`config.mk`:
```
export PLATFORM = ihp-sg13g2
export DESIGN_NAME = reg_file_mp
export DESIGN_NICKNAME = d
export VERILOG_FILES = /design/src/rtl/reg_file_pkg.sv /design/src/rtl/reg_file_scoreboard.sv /design/src/rtl/reg_file_mp.sv
export SDC_FILE = /design/constraint.sdc
export NUM_CORES = 2
export LEC_CHECK = 0
export BUFFER_PORTS_ARGS = -buffer_cell sg13g2_buf_4
export CAP_MARGIN = 10
export CELL_PAD_IN_SITES_DETAIL_PLACEMENT = 0
export CELL_PAD_IN_SITES_GLOBAL_PLACEMENT = 1
export CORE_ASPECT_RATIO = 1.1
export CORE_UTILIZATION = 34
export DETAILED_ROUTE_END_ITERATION = 16
export GPL_TIMING_DRIVEN = 0
export PLACE_DENSITY = 0.66
export RECOVER_POWER = 100
export SLEW_MARGIN = 10
export SYNTH_ARGS = -nofsm -noshare
export SYNTH_HDL_FRONTEND = slang
export SYNTH_SLANG_ARGS = --single-unit
```
`constraint.sdc`:
```
create_clock -name clk -period 4.22 [get_ports clk]
set_clock_uncertainty 0.15 [all_clocks]
set_input_delay 0 -clock clk [delete_from_list [all_inputs] [get_ports clk]]
set_output_delay 0 -clock clk [all_outputs]
set_load 0.02 [all_outputs]
```
`src/rtl/reg_file_pkg.sv`:
```
// Shared defaults, address-width helper and address type for the register file.
package reg_file_pkg;

  localparam int DEF_DATA_W   = 32;
  localparam int DEF_NUM_REGS = 32;
  localparam int DEF_NUM_RD   = 2;

  function automatic int addr_w(input int n);
    int w;
    w = 0;
    while ((1 << w) < n) w = w + 1;
    return w;
  endfunction

  localparam int DEF_AW = addr_w(DEF_NUM_REGS);

  typedef logic [DEF_AW-1:0] reg_addr_t;

endpackage

```
`src/rtl/reg_file_scoreboard.sv`:
```
// Per-register busy bits, issue handshake and registered busy population count.
module reg_file_scoreboard
  import reg_file_pkg::*;
#(
  parameter int  NUM_REGS = DEF_NUM_REGS,
  localparam int AW       = addr_w(NUM_REGS)
) (
  input  logic                clk,
  input  logic                rst_n,
  input  logic                wr_en,
  input  logic [AW-1:0]       wr_reg,
  input  logic                issue_valid,
  input  logic [AW-1:0]       issue_reg,
  output logic                issue_ready,
  output logic [NUM_REGS-1:0] busy,
  output logic [AW:0]         busy_count
);

  logic [NUM_REGS-1:0] busy_nxt;
  logic [AW:0]         count_nxt;
  logic                wr_hit;
  logic                set_hit;

  // A write releasing the issued register this cycle lets the reissue through;
  // the set is applied after the clear so it wins on a collision.
  always_comb begin
    wr_hit      = wr_en && (wr_reg != '0);
    issue_ready = (issue_reg == '0) || !busy[issue_reg] || (wr_en && (wr_reg == issue_reg));
    set_hit     = issue_valid && issue_ready && (issue_reg != '0);
    busy_nxt    = busy;
    if (wr_hit) busy_nxt[wr_reg] = 1'b0;
    if (set_hit) busy_nxt[issue_reg] = 1'b1;
    busy_nxt[0] = 1'b0;
    count_nxt   = '0;
    for (int i = 0; i < NUM_REGS; i++) begin
      count_nxt = count_nxt + (AW+1)'(busy_nxt[i]);
    end
  end

  always_ff @(posedge clk or negedge rst_n) begin
    if (!rst_n) begin
      busy       <= '0;
      busy_count <= '0;
    end else begin
      busy       <= busy_nxt;
      busy_count <= count_nxt;
    end
  end

endmodule

```
`src/rtl/reg_file_mp.sv`:
```
// Multi-read-port register file with write-pending scoreboard.
// Optional same-cycle write-to-read bypass: define REG_FILE_BYPASS_EN.
module reg_file_mp
  import reg_file_pkg::*;
#(
  parameter int  DATA_W   = DEF_DATA_W,
  parameter int  NUM_REGS = DEF_NUM_REGS,
  parameter int  NUM_RD   = DEF_NUM_RD,
  localparam int AW       = addr_w(NUM_REGS)
) (
  input  logic                   clk,
  input  logic                   rst_n,
  input  logic                   Reg_Write,
  input  logic [AW-1:0]          Write_Reg,
  input  logic [DATA_W-1:0]      Write_Data,
  input  logic [NUM_RD*AW-1:0]   Read_Reg,
  output logic [NUM_RD*DATA_W-1:0] Read_Data,
  output logic [NUM_RD-1:0]      Read_Busy,
  input  logic                   Issue_Valid,
  input  logic [AW-1:0]          Issue_Reg,
  output logic                   Issue_Ready,
  output logic [AW:0]            Busy_Count
);

  logic [DATA_W-1:0]   regs [NUM_REGS];
  logic [NUM_REGS-1:0] busy;
  logic [AW-1:0]       rd_addr;

  reg_file_scoreboard #(.NUM_REGS(NUM_REGS)) u_scoreboard (
    .clk         (clk),
    .rst_n       (rst_n),
    .wr_en       (Reg_Write),
    .wr_reg      (Write_Reg),
    .issue_valid (Issue_Valid),
    .issue_reg   (Issue_Reg),
    .issue_ready (Issue_Ready),
    .busy        (busy),
    .busy_count  (Busy_Count)
  );

  // Entry 0 is never written, so it holds its reset value of zero.
  always_ff @(posedge clk or negedge rst_n) begin
    if (!rst_n) begin
      for (int i = 0; i < NUM_REGS; i++) regs[i] <= '0;
    end else if (Reg_Write && (Write_Reg != '0)) begin
      regs[Write_Reg] <= Write_Data;
    end
  end

  always_comb begin
    Read_Data = '0;
    Read_Busy = '0;
    rd_addr   = '0;
    for (int i = 0; i < NUM_RD; i++) begin
      rd_addr = Read_Reg[i*AW +: AW];
      Read_Data[i*DATA_W +: DATA_W] = regs[rd_addr];
      Read_Busy[i] = busy[rd_addr];
`ifdef REG_FILE_BYPASS_EN
      if (rst_n && Reg_Write && (Write_Reg != '0) && (Write_Reg == rd_addr)) begin
        Read_Data[i*DATA_W +: DATA_W] = Write_Data;
        Read_Busy[i] = 1'b0;
      end
`endif
    end
  end

endmodule

```
# Yosys cells after proc, flatten, opt, wreduce, memory -nomap -nowiden
# Index checks and enable logic that the tools add are counted.
[word_totals]
ff_bits = 1061
latchBits = 0
mem_bits_rw = 0
rom_bits = 0
inputBits = 56
output_inout_bits = 73
word_cells = 115
n_memories = 0
[op_classes]
addsub = 30
n_mul = 0
div = 0
magnitude_cmp = 10
eq_ne = 1
shifts = 0
muxes = 21
n_bitwise = 6
n_reduce_logical = 13
[ops]
columns = ["op", "n"]
rows = [
  ["bitwise mux 1024 bit", 1],
  ["binary-select mux 32 bit (select 5 bit)", 2],
  ["2-to-1 mux 32 bit", 7],
  ["adder 6 x 1 -> 6 bit", 29],
  ["demux 32 bit (select 5 bit)", 1],
  ["bitwise AND 32 bit", 1],
  ["NOT 32 bit", 1],
  ["OR 32 bit", 1],
  ["less-than comparator 5 x 6 -> 1 bit (second input constant)", 4],
  [">= comparator 6 bit (second input constant)", 3],
  ["NOT 5 -> 6 bit", 3],
  ["binary-select mux 1 bit (select 5 bit)", 3],
  ["demux 1 bit (select 5 bit)", 2],
  [">= comparator 5 x 1 -> 1 bit (second input constant)", 2],
  ["nonzero test 5 bit", 2],
  ["logical AND 1 bit", 7],
  ["less-than comparator 6 x 1 -> 1 bit (second input constant)", 1],
  ["equality test 5 bit", 1],
  ["logical NOT 5 bit", 1],
  ["2-to-1 mux 1 bit", 5],
  ["adder 1 x 1 -> 2 bit", 1],
  ["logical OR 1 bit", 2],
  ["logical NOT 1 bit", 1],
]

# Logic depth before layout (Yosys ltp)
[depth]
ltp_word = 39
mapped_depth = 26

# Modules after synthesis
# Synthesis repeated with hierarchy kept, for this count alone.
[hier_totals]
hier_cells = 4263
hier_area_um2 = 108321.7
[modules_own_cells]
columns = ["module", "n_inst", "cells_each", "area_each_um2"]
rows = [
  ["reg_file_mp", 1, 3729, 101474.5],
  ["reg_file_scoreboard", 1, 534, 6847.2],
]

# Least setup slack after synthesis
# Ideal clock, no wire load.
[synth_timing]
path_kind = "register -> register"
startpoint = "register u_scoreboard.busy[6]"
endpoint = "register u_scoreboard.busy_count[3]"
setup_ns = 0.127
arrival_time_ns = 2.854
t_required_ns = 3.943
path_slack_ns = 1.089
path_stages_with_launch = 23
path_cell_list = "dfrbpq_1 > mux4_1 > nand3b_1 > nand3_1 > buf_2 > or4_1 > buf_4 > o21ai_1 > buf_4 > xor2_1 > or3_1 > and4_1 > buf_2 > or3_1 > buf_2 > a221oi_1 > or4_1 > buf_2 > xnor2_1 > a221oi_1 > a21oi_2 > a221oi_1 > xnor2_1"
[synth_between]
word_cells_on_any_way = 41
[synth_rtl]
columns = ["item", "line", "rtl"]
rows = [
  ["start: declaration", "reg_file_scoreboard.sv:15", "output logic [NUM_REGS-1:0] busy,"],
  ["start signal: assignment", "reg_file_scoreboard.sv:45", "busy <= busy_nxt;"],
  ["binary-select mux 1 bit (select 5 bit)", "reg_file_scoreboard.sv:28", "issue_ready = (issue_reg == '0) || !busy[issue_reg] || (wr_en && (wr_reg == issue_reg));"],
  ["2-to-1 mux 1 bit (not written as such)", "reg_file_scoreboard.sv:28", ""],
  ["logical NOT 1 bit", "reg_file_scoreboard.sv:28", ""],
  ["logical OR 1 bit (2 in a row)", "reg_file_scoreboard.sv:28", ""],
  ["logical AND 1 bit (2 in a row)", "reg_file_scoreboard.sv:29", "set_hit = issue_valid && issue_ready && (issue_reg != '0);"],
  ["2-to-1 mux 32 bit", "reg_file_scoreboard.sv:32", "if (set_hit) busy_nxt[issue_reg] = 1'b1;"],
  ["net u_scoreboard.busy_nxt[5]", "reg_file_scoreboard.sv:19", "logic [NUM_REGS-1:0] busy_nxt;"],
  ["adder 6 x 1 -> 6 bit (27 in a row)", "reg_file_scoreboard.sv:36", "count_nxt = count_nxt + (AW+1)'(busy_nxt[i]);"],
  ["net u_scoreboard.count_nxt[3]", "reg_file_scoreboard.sv:20", "logic [AW:0] count_nxt;"],
  ["end signal: assignment", "reg_file_scoreboard.sv:46", "busy_count <= count_nxt;"],
  ["end: declaration", "reg_file_scoreboard.sv:16", "output logic [AW:0] busy_count"],
]
# The timed path passes the listed nets, and every way through them passes these cells. The select of a mux whose other input is x is not followed.
# A chain may end at the register's enable or synchronous reset.

# Final worst setup path
[layout_timing]
startpoint = "input port Read_Reg[1]"
endpoint = "output port Read_Data[12]"
[layout_between]
elab_chain_len = 4
[layout_lines]
columns = ["item", "line", "rtl"]
rows = [
  ["start: declaration", "reg_file_mp.sv:16", "input logic [NUM_RD*AW-1:0] Read_Reg,"],
  ["NOT 5 -> 6 bit (not written as such)", "reg_file_mp.sv:56", "Read_Data[i*DATA_W +: DATA_W] = regs[rd_addr];"],
  ["binary-select mux 32 bit (select 5 bit)", "reg_file_mp.sv:56", ""],
  ["2-to-1 mux 32 bit (not written as such) (2 in a row)", "reg_file_mp.sv:56", ""],
  ["end: declaration", "reg_file_mp.sv:17", "output logic [NUM_RD*DATA_W-1:0] Read_Data,"],
]
# No other way between the ends. The select of a mux whose other input is x is not followed.

==> impl_metrics.tcl <==
set metrics [dict create \
    clock_latency_ns 0.41 \
    dp_hpwl_um 291000 \
    wl_um 373000 \
    post-route-min-period_ns 4.26 \
    cp_top_family "buffers and inverters" \
    ys_seq_area_share_pct 48.1 \
    r2r_slack_ns 0.28 \
    grt_pass1_wl_um 484000 \
    design_area_mm2 0.119 \
    cts_tree "done" \
    cts-root-buf "buf_16" \
    arrival_ns 4.11 \
    drtIter0Drc 4479 \
    ys_ff_latch 1028 \
    cpMostUsedCell "buf_1" \
    route.detailed.wl_per_inst_um 74.8 \
    drv_cap 0 \
    htreeDepth 5 \
    failed_checks "max-fanout violations, negative setup slack" \
    route.metal4.wl_um 34200 \
    drv_fanout 1 \
    fillers 17800 \
    fin_cells 4995 \
    drc 0 \
    period_share_pct 101 \
    synth_cell_types 39 \
    synth_top_area_share_pct 48.1 \
    gr-usage-all-layers_pct 13.5 \
    grt_pass1_vias 43400 \
    post_dp_cell_area_mm2 0.110 \
    drive_above_1_share_pct 5.09 \
    cts_inserted_buffers 178 \
    fp-row-count 153 \
    die_y_um 617 \
    synth.avg_cell_area_um2 25.6 \
    clockBufferDepth 4 \
    hold_class "input port to register" \
    critPathKind "input port to output pin" \
    area_growth_pct 13.6 \
    finalMaxSlewViolations 0 \
    grt_overflow 0 \
    start_kind "input port" \
    crit_path_end_kind "output pin" \
    ys.warnings.count 1 \
    start_util_pct 34.2 \
    grt_max_degree 17 \
    synth.area.top_cells "dfrbpq_1 48%, mux4_1 21%, mux2_1 20%" \
    crit_required_ns 4.07 \
    fin_nets 5049 \
    core_mm2 0.306 \
    fin_ws_ns -0.0354 \
    ir_drop_mv 15.3 \
    crit_fanout 8 \
    vias_per_cell 8.76 \
    dr.pass1.iters 5 \
    die-area_mm2 0.348 \
    path_buf_inv 10 \
    layout_commonest_cell "mux2_1" \
    crit_chain "buf_1 > buf_1 > buf_1 > buf_1 > buf_1 > buf_1 > buf_1 > buf_1 > buf_2 > mux4_1 > mux2_1 > buf_1" \
    die_w_um 564 \
    cts_sinks 1028 \
    synth_top_area_cell "dfrbpq_1" \
    power.density_mw_per_mm2 278 \
    synthCells 4089 \
    syn_nets 4145 \
    placed_cells 4714 \
    wl_metal3_um 170000 \
    total_power_mw 33.1 \
    slowest_stage "buf_1" \
    ant_nets 0 \
    drt-metal2-wl_um 165000 \
    clkTransAtPathRegs_ns 0.03 \
    io_buffers 76 \
    worst_slew_pin_slew_ns 1.07 \
    tapCellCount 0 \
    max_stage_delay_ns 0.58 \
    antenna_found_initial 15 \
    place_congestion 0.494 \
    p_leak_nw 12600 \
    slew_headroom_pct 57.2 \
    clock.fmax_mhz 235 \
    synthesis.area_mm2 0.105 \
    setup_violations 1 \
    via_count 43700 \
    status "finished, violations left" \
    boundaryPins 129 \
    final_cell_mix "1144 x mux2_1, 1115 x buf_1, 1028 x dfrbpq_1, 565 x mux4_1, 182 x buf_16" \
    hold_viol 0 \
]
-- sequential cells by signal (all words and copies together) (netlist names) --
name and cells:
u_scoreboard.busy_count 5, u_scoreboard.busy 31, regs 992
-- what timing repair did --
action	4_1_cts	5_1_grt
pin swaps	0	2
endpoints found under the setup margin	4	3
endpoints found under the hold margin	994	91
setup buffers	0	2
resized for setup	2	2
hold buffers	74	23
-- final timing paths --
| path | start | to | depth (start not counted) |
|---|---|---|---|
| worst max-delay path | Read_Reg[1] | Read_Data[12] | 12 |
| worst min-delay path | Write_Data[1] | regs[769] | 3 |
| worst max register to register | u_scoreboard.busy[15] | u_scoreboard.busy_count[3] | 24 |
| worst min register to register | regs[603] | regs[603] | 1 |
| max in group asynchronous | rst_n | regs[799] | 7 |
| min in group asynchronous | rst_n | regs[971] | 4 |
-- power by group --
| part | internal [mW] | total [mW] | switching (mW) |
|---|---|---|---|
| clock network | 6.18 | 9.50 | 3.30 |
| registers | 15.8 | 16.8 | 1.00 |
| logic | 3.51 | 6.84 | 3.33 |
| total | 25.5 | 33.1 | 7.63 |
-- synth_stat cells (all sizes together) --
| cell | n |
|---|---|
| or4 | 6 |
| o21ai | 96 |
| xnor2 | 28 |
| a22oi | 69 |
| mux2 | 1144 |
| dfrbpq | 1028 |
| tielo | 1 |
| nor4 | 17 |
| and4 | 8 |
| nand3 | 36 |
| a21o | 16 |
| a221oi | 40 |
| mux4 | 565 |
| nand4 | 7 |
| inv | 80 |
| and2 | 14 |
| and3 | 8 |
| nor3 | 33 |
| nor2 | 77 |
| nand2 | 83 |
| nor2b | 36 |
| xor2 | 15 |
| a21oi | 65 |
| nand2b | 35 |
| nand3b | 13 |
| or2 | 11 |
| or3 | 13 |
| buf | 545 |
-- routing by layer --
layer | GRT usage [%] | vias up | part of all wire (%)
Metal5 | 0.463 | - | 1.2
Metal1 | - | 18800 | -
Metal3 | 22.2 | 2456 | 46
Metal2 | 29.5 | 22300 | 44
Metal4 | 2.58 | 181 | 9.2
-- per-stage QoR --
stage	hold slack [ns]	TNS [ns]	worst slack [ns]	util, %
final	0.103	-0.0354	-0.0354	38.9
after global routing	0.00631	-0.00843	-0.00843	38.9
after CTS	0.00313	0	0.117	39.0
after detailed placement	0.0926	-0.0538	-0.0538	35.9
after global placement	0.0808	-3039.33	-4.15	34.6
after floorplan	-0.0530	0	1.09	-
-- worst reg2reg max path, stage delays in order, from the launching register on --
cell and delay [ns]:
dfrbpq_1 0.17, buf_1 0.14, mux2_1 0.18, nand4_1 0.06
nand3_1 0.12, buf_2 0.13, nor4_1 0.17, buf_4 0.18
o21ai_1 0.09, a221oi_1 0.33, or3_1 0.16, buf_2 0.09
and4_1 0.16, buf_1 0.09, o21ai_1 0.10, buf_2 0.12
a221oi_1 0.28, or4_1 0.18, buf_2 0.10, xnor2_1 0.13
a221oi_1 0.17, buf_2 0.13, a21oi_2 0.07, a221oi_1 0.17
xnor2_1 0.13
-- final cells by class --
| cell class | instances | area, um2 | area share, % |
|---|---|---|---|
| sequential | 1028 | 50400 | 42.3 |
| multi-input combinational | 2435 | 49600 | 41.7 |
| clock buffer | 179 | 8120 | 6.83 |
| timing repair buffer | 724 | 6180 | 5.19 |
| buffer | 545 | 4270 | 3.59 |
| inverter | 80 | 439 | 0.369 |
| clock inverter | 1 | 10.9 | 0.00915 |
| antenna | 2 | 10.9 | 0.00915 |
| tie | 1 | 7.26 | 0.00610 |
-- cells by family after synthesis --
| family | after synthesis | share of synthesized area, % |
|---|---|---|
| buffers and inverters | 625 | 4.54 |
| other | 1 | 0.00693 |
| multiplexers | 1709 | 40.4 |
| AND/OR/NAND/NOR | 397 | 3.43 |
| AO/OA/AOI/OAI | 286 | 2.90 |
| XOR/XNOR | 43 | 0.596 |
| flip-flops | 1028 | 48.1 |
Power figures use the tool's default switching activity.
